<file path="config.mk">
export PLATFORM = asap7
export DESIGN_NAME = fifo_burst_scheduler
export DESIGN_NICKNAME = d
export VERILOG_FILES = /design/src/rtl/fifo_burst_scheduler.sv
export SDC_FILE = /design/constraint.sdc
export NUM_CORES = 1
export LEC_CHECK = 0
export ABC_CLOCK_PERIOD_IN_PS = 1600
export BUFFER_PORTS_ARGS = -buffer_cell BUFx2_ASAP7_75t_R
export CORE_MARGIN = 1.5
export CORE_UTILIZATION = 30
export CORNER = WC
export CTS_BUF_LIST = BUFx8_ASAP7_75t_R
export CTS_CLUSTER_DIAMETER = 15
export DETAILED_ROUTE_END_ITERATION = 10
export HOLD_SLACK_MARGIN = 2.0
export PLACE_DENSITY = 0.6
export SLEW_MARGIN = 20
export SYNTH_ARGS = -nofsm -noshare
export SYNTH_HDL_FRONTEND = slang
export SYNTH_SLANG_ARGS = --single-unit
</file>
<file path="constraint.sdc">
# times in ps, capacitances in fF
create_clock -name clk -period 1600 [get_ports clk]
set_clock_uncertainty 10 [all_clocks]
set_input_delay 0 -clock clk [delete_from_list [all_inputs] [get_ports clk]]
set_output_delay 0 -clock clk [all_outputs]
set_load 1 [all_outputs]
</file>
<file path="src/rtl/fifo_burst_scheduler.sv">
// fifo_burst_scheduler
//   Read-side sequencer for the 32-bit DMA staging FIFO. It watches the FIFO
//   fill level and launches a DMA burst either when a full burst is available
//   or when a partial burst has waited TIMEOUT_CYC idle cycles. It then
//   handshakes with the DMA engine and drains exactly the granted word count
//   through a 2-entry output buffer with ready/valid backpressure.
//
// Parameters
//   BURST_WORDS  words per full burst (1..65535)
//   TIMEOUT_CYC  idle cycles with a non-empty FIFO before a partial flush (>=1)
//
// Ports
//   clk              in   system clock (FIFO read side and DMA engine)
//   rst_n            in   asynchronous active-low reset
//   enable           in   allow new bursts; only looked at while idle
//   fifo_rd_count    in   FIFO read-side word count (28 bits)
//   fifo_next_valid  in   FIFO non-empty and out of reset
//   fifo_dout        in   FIFO read data (32 bits)
//   fifo_dout_valid  in   fifo_dout valid, one cycle after fifo_rd_en
//   fifo_rd_en       out  FIFO read strobe
//   dma_req          out  burst request to the DMA engine
//   dma_len          out  burst length in words, stable while dma_req is high
//   dma_gnt          in   one-cycle grant pulse
//   dma_data         out  burst data (32 bits)
//   dma_data_vld     out  dma_data valid
//   dma_ready        in   DMA engine accepts dma_data this cycle
//   dma_done         out  one-cycle pulse after the last word is accepted
//   busy             out  high whenever the sequencer is not idle
//   burst_cnt        out  completed bursts, wrapping (32 bits)
module fifo_burst_scheduler #(
  parameter int BURST_WORDS = 256,
  parameter int TIMEOUT_CYC = 4096
) (
  input  logic        clk,
  input  logic        rst_n,
  input  logic        enable,
  input  logic [27:0] fifo_rd_count,
  input  logic        fifo_next_valid,
  input  logic [31:0] fifo_dout,
  input  logic        fifo_dout_valid,
  output logic        fifo_rd_en,
  output logic        dma_req,
  output logic [15:0] dma_len,
  input  logic        dma_gnt,
  output logic [31:0] dma_data,
  output logic        dma_data_vld,
  input  logic        dma_ready,
  output logic        dma_done,
  output logic        busy,
  output logic [31:0] burst_cnt
);

  localparam int TW = $clog2(TIMEOUT_CYC + 1);
  localparam logic [TW-1:0] TIMER_MAX = TW'(TIMEOUT_CYC);
  localparam logic [TW-1:0] TIMER_ONE = TW'(1);
  localparam logic [27:0]   BURST28   = 28'(BURST_WORDS);
  localparam logic [15:0]   BURST16   = 16'(BURST_WORDS);

  typedef enum logic [1:0] {
    S_IDLE,
    S_REQ,
    S_XFER,
    S_DONE
  } state_t;

  state_t        state, next_state;
  logic [15:0]   len, next_len;
  logic [TW-1:0] timer;
  logic [15:0]   issued;
  logic [15:0]   sent;
  logic [15:0]   sent_next;
  logic          inflight;

  logic [31:0]   buf_mem [2];
  logic          wr_ptr;
  logic          rd_ptr;
  logic [1:0]    buf_occ;
  logic          buf_push;
  logic          buf_pop;
  logic [2:0]    used;

  assign buf_push  = inflight && fifo_dout_valid;
  assign buf_pop   = dma_data_vld && dma_ready;
  assign sent_next = sent + {15'd0, buf_pop};

  // Words already claimed on the buffer: those sitting in it plus the one
  // whose FIFO read is still in flight. A word leaving this cycle frees its
  // slot immediately, which is what lets a steady dma_ready stream one word
  // per cycle while the buffer still can never hold more than two entries.
  assign used       = {1'b0, buf_occ} + {2'b00, inflight};
  assign fifo_rd_en = (state == S_XFER) && (issued < len) && fifo_next_valid
                      && (used < (buf_pop ? 3'd3 : 3'd2));

  assign dma_req      = (state == S_REQ);
  assign dma_len      = dma_req ? len : 16'd0;
  assign dma_done     = (state == S_DONE);
  assign busy         = (state != S_IDLE);
  assign dma_data_vld = (buf_occ != 2'd0);
  assign dma_data     = dma_data_vld ? buf_mem[rd_ptr] : 32'd0;

  // Next-state and burst length selection. A full burst wins over a timeout
  // flush; the flush length is the current count, which is below BURST_WORDS
  // whenever that branch is reached, so the low 16 bits hold all of it.
  always_comb begin
    next_state = state;
    next_len   = len;
    case (state)
      S_IDLE: begin
        if (enable && (fifo_rd_count >= BURST28)) begin
          next_state = S_REQ;
          next_len   = BURST16;
        end else if (enable && (fifo_rd_count != 28'd0) && (timer == TIMER_MAX)) begin
          next_state = S_REQ;
          next_len   = fifo_rd_count[15:0];
        end
      end
      S_REQ: begin
        if (dma_gnt) begin
          next_state = S_XFER;
        end
      end
      S_XFER: begin
        if (sent_next == len) begin
          next_state = S_DONE;
        end
      end
      S_DONE: begin
        next_state = S_IDLE;
      end
      default: begin
        next_state = S_IDLE;
      end
    endcase
  end

  // State, idle timer, burst counters and the read-in-flight flag. The timer
  // only runs while staying idle with data waiting and is parked at zero
  // everywhere else, so each idle period starts its timeout from scratch.
  always_ff @(posedge clk or negedge rst_n) begin
    if (!rst_n) begin
      state     <= S_IDLE;
      len       <= 16'd0;
      timer     <= '0;
      issued    <= 16'd0;
      sent      <= 16'd0;
      inflight  <= 1'b0;
      burst_cnt <= 32'd0;
    end else begin
      state    <= next_state;
      len      <= next_len;
      inflight <= fifo_rd_en;

      if ((state == S_IDLE) && (next_state == S_IDLE)) begin
        if (fifo_rd_count == 28'd0) begin
          timer <= '0;
        end else if (timer != TIMER_MAX) begin
          timer <= timer + TIMER_ONE;
        end
      end else begin
        timer <= '0;
      end

      if ((state == S_REQ) && dma_gnt) begin
        issued <= 16'd0;
        sent   <= 16'd0;
      end else begin
        if (fifo_rd_en) begin
          issued <= issued + 16'd1;
        end
        sent <= sent_next;
      end

      if (state == S_DONE) begin
        burst_cnt <= burst_cnt + 32'd1;
      end
    end
  end

  // Output buffer bookkeeping. A push and a pop in the same cycle leave the
  // occupancy unchanged; a reset drops whatever words were held.
  always_ff @(posedge clk or negedge rst_n) begin
    if (!rst_n) begin
      wr_ptr  <= 1'b0;
      rd_ptr  <= 1'b0;
      buf_occ <= 2'd0;
    end else begin
      if (buf_push) begin
        wr_ptr <= ~wr_ptr;
      end
      if (buf_pop) begin
        rd_ptr <= ~rd_ptr;
      end
      case ({buf_push, buf_pop})
        2'b10:   buf_occ <= buf_occ + 2'd1;
        2'b01:   buf_occ <= buf_occ - 2'd1;
        default: buf_occ <= buf_occ;
      endcase
    end
  end

  // Buffer storage needs no reset: dma_data is masked whenever it is empty.
  always_ff @(posedge clk) begin
    if (buf_push) begin
      buf_mem[wr_ptr] <= fifo_dout;
    end
  end

endmodule

</file>
==> qor.yml, run 1 <==
drt-m2-wl_um: 1180
die_area_um2: 558
cts_tree: "done"
cts_setup_buffers: 0
hold_buffers: 194
status: "finished clean"
die_x_um: 23.6
fin_tns_setup_ps: 0
synth_area_leaders: "DFFASRHQNx1 (30%), DFFHQNx1 (15%), NOR2x1 (5.8%)"
synth_flop_cell: "DFFASRHQNx1"
synthTopCellsByCount: "INVx1 (107), DFFASRHQNx1 (100), BUFx2 (84), NOR2x1 (84), AO21x1 (72)"
numCtsBuffers: 17
grt_pass1_wl_um: 4450
max_cap_violations: 0
core_area_um2: 417
clk_latency_ps: 100
dr.pass1.iters: 4
ys_seq_area_share_pct: 44.3
yosysTopAreaCellShare_pct: 29.7
clock_path_buffers: 2
path_clk_slew_ps: 25
setup.worst_path.class: "reg -> reg"
synthArstFlopShare_pct: 61.0
wirelength_um: 2790
cellLeakagePower_nw: 1850
cp-end-kind: "register"
yosysWarningCount: 1
maxSlewHeadroom_pct: 27.3
hp-start: "dma_ready"
initial_core_util_pct: 30.6
fin_crit_sh_pct: 45.9
layout_min_cycle_time_ps: 734
synth.most_common_cell: "INVx1"
wl_per_cell_um: 1.88
hold_class: "in -> reg"
io_buffers: 151
synth.distinct_cells: 34
die_y_um: 23.6
routed_via_density: 6.44
clock.fmax_ghz: 1.36
cp_max_fo: 24
ant_nets: 0
drive_above_1_share_pct: 41.3
cts-root-buf: "BUFx8"
setup_viol_count_final: 0
clkSinkCount: 164
syn-cell-area_um2: 128
r2r-start: "state[1]"
io_pins: 152
ys_seq_elements: 164
rsz0062_at_grt: "false"
via_count: 9524
drc: 0
ir_drop_mv: 1.01
grt_start_max_net_pins: 65
setup_ws_ps: 866
rows: 75
synth_cells: 928
htree_levels: 4
grtUsageTotal_pct: 6.16
wl_m4_um: 275
p_per_area_nw_per_um2: 2090
crit_arrival_ps: 791
pre_cts_ws_ps: 864
avgSynthCellArea_um2: 0.138
drv_slew: 0
holdWs_ps: 9.39
area_delta_synth_final_pct: 25.8
routabilityCongestion: 0.522
diodes: 0
hold_viol: 0
drtIter0Drc: 249
reg2reg_slack_ps: 866
yosys.area.top_type: "DFFASRHQNx1"
worst_slew_pin_slew_ps: 233
m3_length_um: 1250
grt_pass1_vias: 8950
dp_hpwl_um: 1910
crit_start: "state[1]"
cp-start-kind: "register"
nNetsFinal: 1382
cp_data_required_time_ps: 1657
grt_overflow_total: 0
==> layer usage <==
layer	up-vias	part of all wire (%)	GRT usage [%]
M7	-	0	0
M3	466	45	11.4
M1	3763	-	-
M2	5217	42	14.3
M6	0	0	0
M5	0	2.7	1.76
M4	78	9.9	2.98
==> placed cells by master (no fill, tap or decap), types with 18 or more instances in the layout <==
master / Yosys / routed
BUFx2: 84 / 348
INVx1: 107 / 110
DFFASRHQNx1: 100 / 100
TIEHIx1: 1 / 100
NOR2x1: 84 / 84
AO21x1: 72 / 72
DFFHQNx1: 64 / 64
NAND2x1: 50 / 50
OA211x2: 48 / 48
XNOR2x2: 43 / 43
AND3x1: 41 / 41
OR3x1: 36 / 36
OR4x1: 33 / 33
OAI21x1: 29 / 29
AND2x2: 27 / 27
BUFx8: 0 / 22
OR2x2: 18 / 18
==> final timing paths <==
check,endpoint,cells after the start
max in group asynchronous,burst_cnt[9],5
hold reg to reg,issued[15],1
setup reg to reg,burst_cnt[31],8
hold / removal,buf_occ[0],4
min in group asynchronous,issued[13],5
setup / recovery,burst_cnt[31],8
==> flip-flops by register name (all words and copies together) (netlist names), 2 cells and up <==
register,flops
sent,16
len,16
buf_mem,64
issued,16
buf_occ,2
timer,13
state,2
burst_cnt,32
==> power breakdown <==
part           total [mW]  leakage (nW)  internal, mW  switching, mW
logic               0.124          1380        0.0672         0.0553
clock network      0.0708          79.2        0.0364         0.0343
registers           0.141           390         0.117         0.0234
total               0.335          1850         0.220          0.113
==> final cells by class <==
type / count / area (µm²)
clock buffer: 21 / 3.67
clock inverter: 11 / 0.729
fill: 1951 / 256
inverter: 107 / 4.68
multi-input combinational: 571 / 60.1
sequential: 164 / 56.6
tap: 150 / 4.37
tie: 100 / 4.37
timing repair buffer: 354 / 26.1
==> critical path: stages (launching register included) <==
cell         delay [ps]
DFFASRHQNx1          85
BUFx2                77
OR5x1               104
OR4x1                85
OR3x1                76
OR4x1               100
OR4x1                82
OR3x1                59
XNOR2x1              21
==> cell families after synthesis <==
kind of cell	after synthesis	share of synthesized area, %
AO/OA/AOI/OAI	197	17.1
XOR/XNOR	60	7.55
buffers and inverters	192	8.54
flip-flops	164	44.3
other	1	0.0343
AND/OR/NAND/NOR	314	22.5
==> metrics by stage <==
step                area [µm²]  power, mW  utilization, %  instances
floorplan                  132      0.236               -       1027
global placement           142      0.250            34.0       1251
detailed placement         142      0.251            34.0       1251
CTS                        160      0.338            38.5       1477
global route               161      0.350            38.5       1478
finish                     161      0.335            38.5       1478
(Power assumes the default switching activity.)
==> inputs of run 2 (changes only) <==
Settings changed: ABC_CLOCK_PERIOD_IN_PS 1600 to 651, PLACE_DENSITY 0.6 to 0.62.
Clock period 1600 ps to 651 ps, I/O delays scaled along.
==> qor.yml, run 2 (same netlist as run 1, synthesis figures left out) <==
status: "finished clean"  # unchanged
nNetsFinal: 1414  # was 1,382
worst_slew_pin_slew_ps: 232  # was 233 ps
hold_viol: 0  # unchanged
fin_tns_setup_ps: 0  # unchanged
diodes: 0  # unchanged
drv_slew: 0  # unchanged
cts_tree: "done"  # unchanged
numCtsBuffers: 17  # unchanged
initial_core_util_pct: 30.6  # unchanged
rows: 75  # unchanged
cts-root-buf: "BUFx8"  # unchanged
maxSlewHeadroom_pct: 27.6  # was 27.3%
final_common_cell: "BUFx2"  # unchanged
io_pins: 152  # unchanged
p_int_uw: 539  # was 220 µW
setup.worst_path.class: "reg -> out"  # was reg -> reg
fin_cells: 1510  # was 1,478
clkSinkCount: 164  # unchanged
pre_cts_ws_ps: 37.7  # was 864 ps
setup_viol_count_final: 0  # unchanged
drtIter0Drc: 220  # was 249
cp_num_buf_inv: 2  # was 1
grtUsageTotal_pct: 6.23  # was 6.16%
power_frac_clock_pct: 21.1  # about the same
r2r-start: "burst_cnt[1]"  # was state[1]
grt_start_max_net_pins: 65  # unchanged
rsz0062_at_grt: "false"  # unchanged
core_area_um2: 417  # unchanged
fin_util_pct: 39.2  # was 38.5%
clock.fmax_ghz: 1.62
grt_pass1_wl_um: 4500  # was 4450 µm
reg.largest.list: "buf_mem (64), burst_cnt (32)"  # unchanged
grt_use_m4_pct: 2.60  # was 2.98%
crit_arrival_ps: 606  # was 791 ps
area_delta_synth_final_pct: 27.9  # was 25.8%
dr.pass1.iters: 4  # unchanged
crit_start: "issued[11]"  # was state[1]
swShare_pct: 35.0  # was 33.7%
holdWs_ps: 10.1  # was 9.39 ps
grt_busiest_layer: "M2"  # unchanged
setup_ws_ps: 35.4  # was 866 ps
power_uw: 832  # was 335 µW
wl_per_cell_um: 1.88  # about the same
mostFrequentLayoutCells: "BUFx2 (379), INVx1 (106), DFFASRHQNx1 (100), TIEHIx1 (100), NOR2x1 (84)"  # was BUFx2 (348), INVx1 (110), DFFASRHQNx1 (100), TIEHIx1 (100), NOR2x1 (84)
max_cap_violations: 0  # unchanged
htree_levels: 4  # unchanged
fin_crit_sh_pct: 94.6
p_per_area_nw_per_um2: 5100  # was 2090 nW/µm²
cp_top_family: "compound AO/OA/AOI/OAI gates"  # was simple AND/OR/NAND/NOR gates
clk_latency_ps: 98  # was 100 ps
dpl_cell_area_um2: 144  # was 142 µm²
cts_setup_buffers: 0  # unchanged
wirelength_um: 2840  # was 2790 µm
combinationalPowerShare_pct: 38.6  # was 36.9%
die_x_um: 23.6  # unchanged
die_y_um: 23.6  # unchanged
cp_cell_sequence: "XNOR2x2 > OA211x2 > AO22x1 > AO221x1 > OR2x2 > INVx1 > BUFx2"  # was BUFx2 > OR5x1 > OR4x1 > OR3x1 > OR4x1 > OR4x1 > OR3x1 > XNOR2x1
drive_above_1_share_pct: 43.0  # was 41.3%
fill_cells: 1970  # was 1,951
layout_min_cycle_time_ps: 616
routabilityCongestion: 0.531  # was 0.522
ir_drop_mv: 2.53  # was 1.01 mV
drc: 0  # unchanged
via_count: 9710  # was 9,524
routed_via_density: 6.43  # was 6.44
grtUsagem2_pct: 13.9  # was 14.3%
clock_path_buffers: 2  # unchanged
ant_nets: 0  # unchanged
post-place-cells: 1275  # was 1,251
cellLeakagePower_nw: 1890  # was 1850 nW
m3_usage_pct: 12.2  # was 11.4%
final_cell_area_um2: 163  # was 161 µm²
slowest_delay_ps: 119  # was 104 ps
cp-end-kind: "primary output"  # was register
netSwitchingPower_uw: 291  # was 113 µW
largest-register: "buf_mem"  # unchanged
io_buffers: 151  # unchanged
hold_class: "in -> reg"  # unchanged
cp_data_required_time_ps: 641  # was 1657 ps
cp-start-kind: "register"  # unchanged
p_seq_share_pct: 40.3  # was 42.0%
dp_hpwl_um: 1930  # was 1910 µm
largest_reg_flops: 64  # unchanged
hp-start: "fifo_dout[0]"  # was dma_ready
crit_slowest_cell: "DFFASRHQNx1"  # was OR5x1
die_area_um2: 558  # unchanged
cp_max_fo: 17  # was 24
path_clk_slew_ps: 26  # was 25 ps
grt_pass1_vias: 9008  # was 8,950
grt_overflow_total: 0  # unchanged
run 2: metal layers:
layer  share of wire (%)  routed length (µm)
M4                   8.7                 248
M2                    41                1160
M6                     0                   0
M7                     0                   0
M5                   2.7                  78
M3                    48                1350
run 2: timing repair:
action | in CTS | in global routing
hold buffers | 203 | 0
endpoints found under the setup margin | 0 | 1
endpoints found under the hold margin | 151 | 0
run 2: worst reg2reg max path, stage delays in order (launching register included):
cell         delay [ps]
DFFASRHQNx1         102
OR5x1                91
OR4x1                69
OR3x1                50
OR4x1                96
OR4x1                83
OR3x1                59
XNOR2x1              21
run 2: path summary, 6_finish.rpt:
path                                 endpoint  slack (ps)  depth (start not counted)
worst min register to register     issued[15]          90                          1
min in group asynchronous            sent[15]          16                          5
max in group asynchronous            timer[8]         561                          5
worst max register to register  burst_cnt[31]          37                          7
worst max-delay path               fifo_rd_en          35                          7
worst min-delay path            buf_mem[0][0]          10                          5
run 2: power groups by stage:
stage	Clock, mW	Combinational [mW]	Sequential, mW
3_5_place_dp	0	0.279	0.341
4_1_cts	0.180	0.319	0.336
5_1_grt	0.188	0.341	0.340
2_1_floorplan	0	0.240	0.337
6_report	0.175	0.321	0.336
3_3_place_gp	0	0.278	0.340
run 2: layout make-up:
cell class / instances / area, µm² / area share, %
repair buffers: 386 / 28.5 / 17.5
clock buffers: 18 / 3.15 / 1.93
tie cells: 100 / 4.37 / 2.68
clock inverters: 14 / 1.47 / 0.902
inverters: 107 / 4.69 / 2.88
flip-flops and latches: 164 / 56.6 / 34.7
multi-input cells: 571 / 60.1 / 36.8
well taps: 150 / 4.37 / 2.68
==> inputs of run 3 (changes only) <==
Settings changed: ABC_CLOCK_PERIOD_IN_PS 651 to 759, PLACE_DENSITY 0.62 to 0.56.
Clock period 651 ps to 759 ps, I/O delays scaled along.
==> qor.yml, run 3 (same netlist as run 1, synthesis figures left out) <==
io_pins: 152  # unchanged
grt_pass1_vias: 8556  # was 9,008
path_clk_slew_ps: 26  # about the same
cp-end-kind: "register"  # was primary output
ir_drop_mv: 1.64  # was 2.53 mV
area_delta_synth_final_pct: 25.4  # was 27.9%
wl_per_cell_um: 1.88  # about the same
setup.worst_path.class: "reg -> reg"  # was reg -> out
grt_start_max_net_pins: 66  # was 65
drt-m2-wl_um: 1220  # was 1160 µm
drv_slew: 0  # unchanged
dr.pass1.iters: 3  # was 4
m3_length_um: 1250  # was 1350 µm
cellLeakagePower_nw: 1840  # was 1890 nW
routabilityCongestion: 0.520  # was 0.531
wirelength_um: 2760  # was 2840 µm
drive_above_1_share_pct: 41.0  # was 43.0%
mostFrequentLayoutCells: "BUFx2 (337), INVx1 (108), DFFASRHQNx1 (100), TIEHIx1 (100), NOR2x1 (84)"  # was BUFx2 (379), INVx1 (106), DFFASRHQNx1 (100), TIEHIx1 (100), NOR2x1 (84)
htree_levels: 4  # unchanged
diodes: 0  # unchanged
p_per_area_nw_per_um2: 4380  # was 5100 nW/µm²
largest-register: "buf_mem"  # unchanged
hold_class: "in -> reg"  # unchanged
cp_data_required_time_ps: 811  # was 641 ps
grtUsageTotal_pct: 5.97  # was 6.23%
clk_latency_ps: 95  # was 98 ps
initial_core_util_pct: 30.6  # unchanged
layout_min_cycle_time_ps: 673
cts_setup_buffers: 0  # unchanged
reg.largest.list: "buf_mem (64), burst_cnt (32)"  # unchanged
drc: 0  # unchanged
wl_m4_um: 214  # was 248 µm
clock.fmax_ghz: 1.49
clkSinkCount: 164  # unchanged
rows: 75  # unchanged
pre_cts_ws_ps: 89.1  # was 37.7 ps
nNetsFinal: 1372  # was 1,414
setup_viol_count_final: 0  # unchanged
maxSlewHeadroom_pct: 29.4  # was 27.6%
final_common_cell: "BUFx2"  # unchanged
die_x_um: 23.6  # unchanged
cts_tree: "done"  # unchanged
grt_pass1_wl_um: 4340  # was 4500 µm
cts-root-buf: "BUFx8"  # unchanged
routed_via_density: 6.40  # was 6.43
cp_max_fo: 8  # was 17
cp-start-kind: "register"  # unchanged
hold_viol: 0  # unchanged
fin_tns_setup_ps: 0  # unchanged
status: "finished clean"  # unchanged
max_cap_violations: 0  # unchanged
ant_nets: 0  # unchanged
core_area_um2: 417  # unchanged
crit_arrival_ps: 725  # was 606 ps
rsz0062_at_grt: "false"  # unchanged
die_area_um2: 558  # unchanged
drtIter0Drc: 162  # was 220
dp_hpwl_um: 1940  # was 1930 µm
grt_overflow_total: 0  # unchanged
worst_slew_pin_slew_ps: 226  # was 232 ps
largest_reg_flops: 64  # unchanged
via_count: 9396  # was 9,710
reg2reg_slack_ps: 86  # was 37 ps
clock_path_buffers: 2  # unchanged
fin_crit_sh_pct: 88.7
setup_ws_ps: 85.7  # was 35.4 ps
numCtsBuffers: 17  # unchanged
io_buffers: 151  # unchanged
die_y_um: 23.6  # unchanged
[run 3: metal layers]
metal  up-vias  part of all wire (%)  track usage [%]
M7           -                     0                0
M6           0                     0                0
M3         431                    45             11.1
M1        3743                     -                -
M2        5153                    44             14.5
M5           0                   2.6             1.66
M4          69                   7.8             2.06
[run 3: layout make-up]
type | instances | area, µm²
inverters | 107 | 4.68
well taps | 150 | 4.37
clock buffers | 17 | 2.97
repair buffers | 344 | 25.4
tie cells | 100 | 4.37
flip-flops and latches | 164 | 56.6
clock inverters | 15 | 1.53
fillers | 2020 | 257
multi-input cells | 571 | 60.1
[run 3: critical path, cell delays in order, from the launching register on]
cell         delay (ps)
DFFASRHQNx1         112
OR5x1                90
OR4x1                85
OR3x1                77
OR4x1               102
OR4x1                82
OR3x1                60
XNOR2x1              21
[run 3: through the flow]
stage	hold slack, ps	instances	instance area (µm²)	power [mW]	util (%)
floorplan	-38.2	1027	132	0.495	-
global placement	27.1	1254	142	0.528	34.1
detailed placement	26.6	1254	142	0.529	34.1
CTS	2.01	1466	160	0.707	38.4
global route	2.56	1468	160	0.734	38.4
finish	6.36	1468	160	0.701	38.4
[run 3: final timing paths]
path	endpoint	startpoint	cells past startpoint
hold reg to reg	issued[15]	issued[15]	1
min in group asynchronous	issued[0]	rst_n	5
hold / removal	len[8]	enable	4
setup / recovery	burst_cnt[31]	burst_cnt[0]	7
max in group asynchronous	burst_cnt[30]	rst_n	5
setup reg to reg	burst_cnt[31]	burst_cnt[0]	7
[run 3: what timing repair did]
item | in CTS | in global routing
hold buffers | 180 | 2
setup endpoints to repair | 0 | 0
hold endpoints to repair | 139 | 2
[run 3: report_power, final]
| group | internal [mW] | switching, mW |
|---|---|---|
| Combinational | 0.142 | 0.121 |
| Clock | 0.0672 | 0.0796 |
| Sequential | 0.246 | 0.0440 |
| Total | 0.455 | 0.245 |
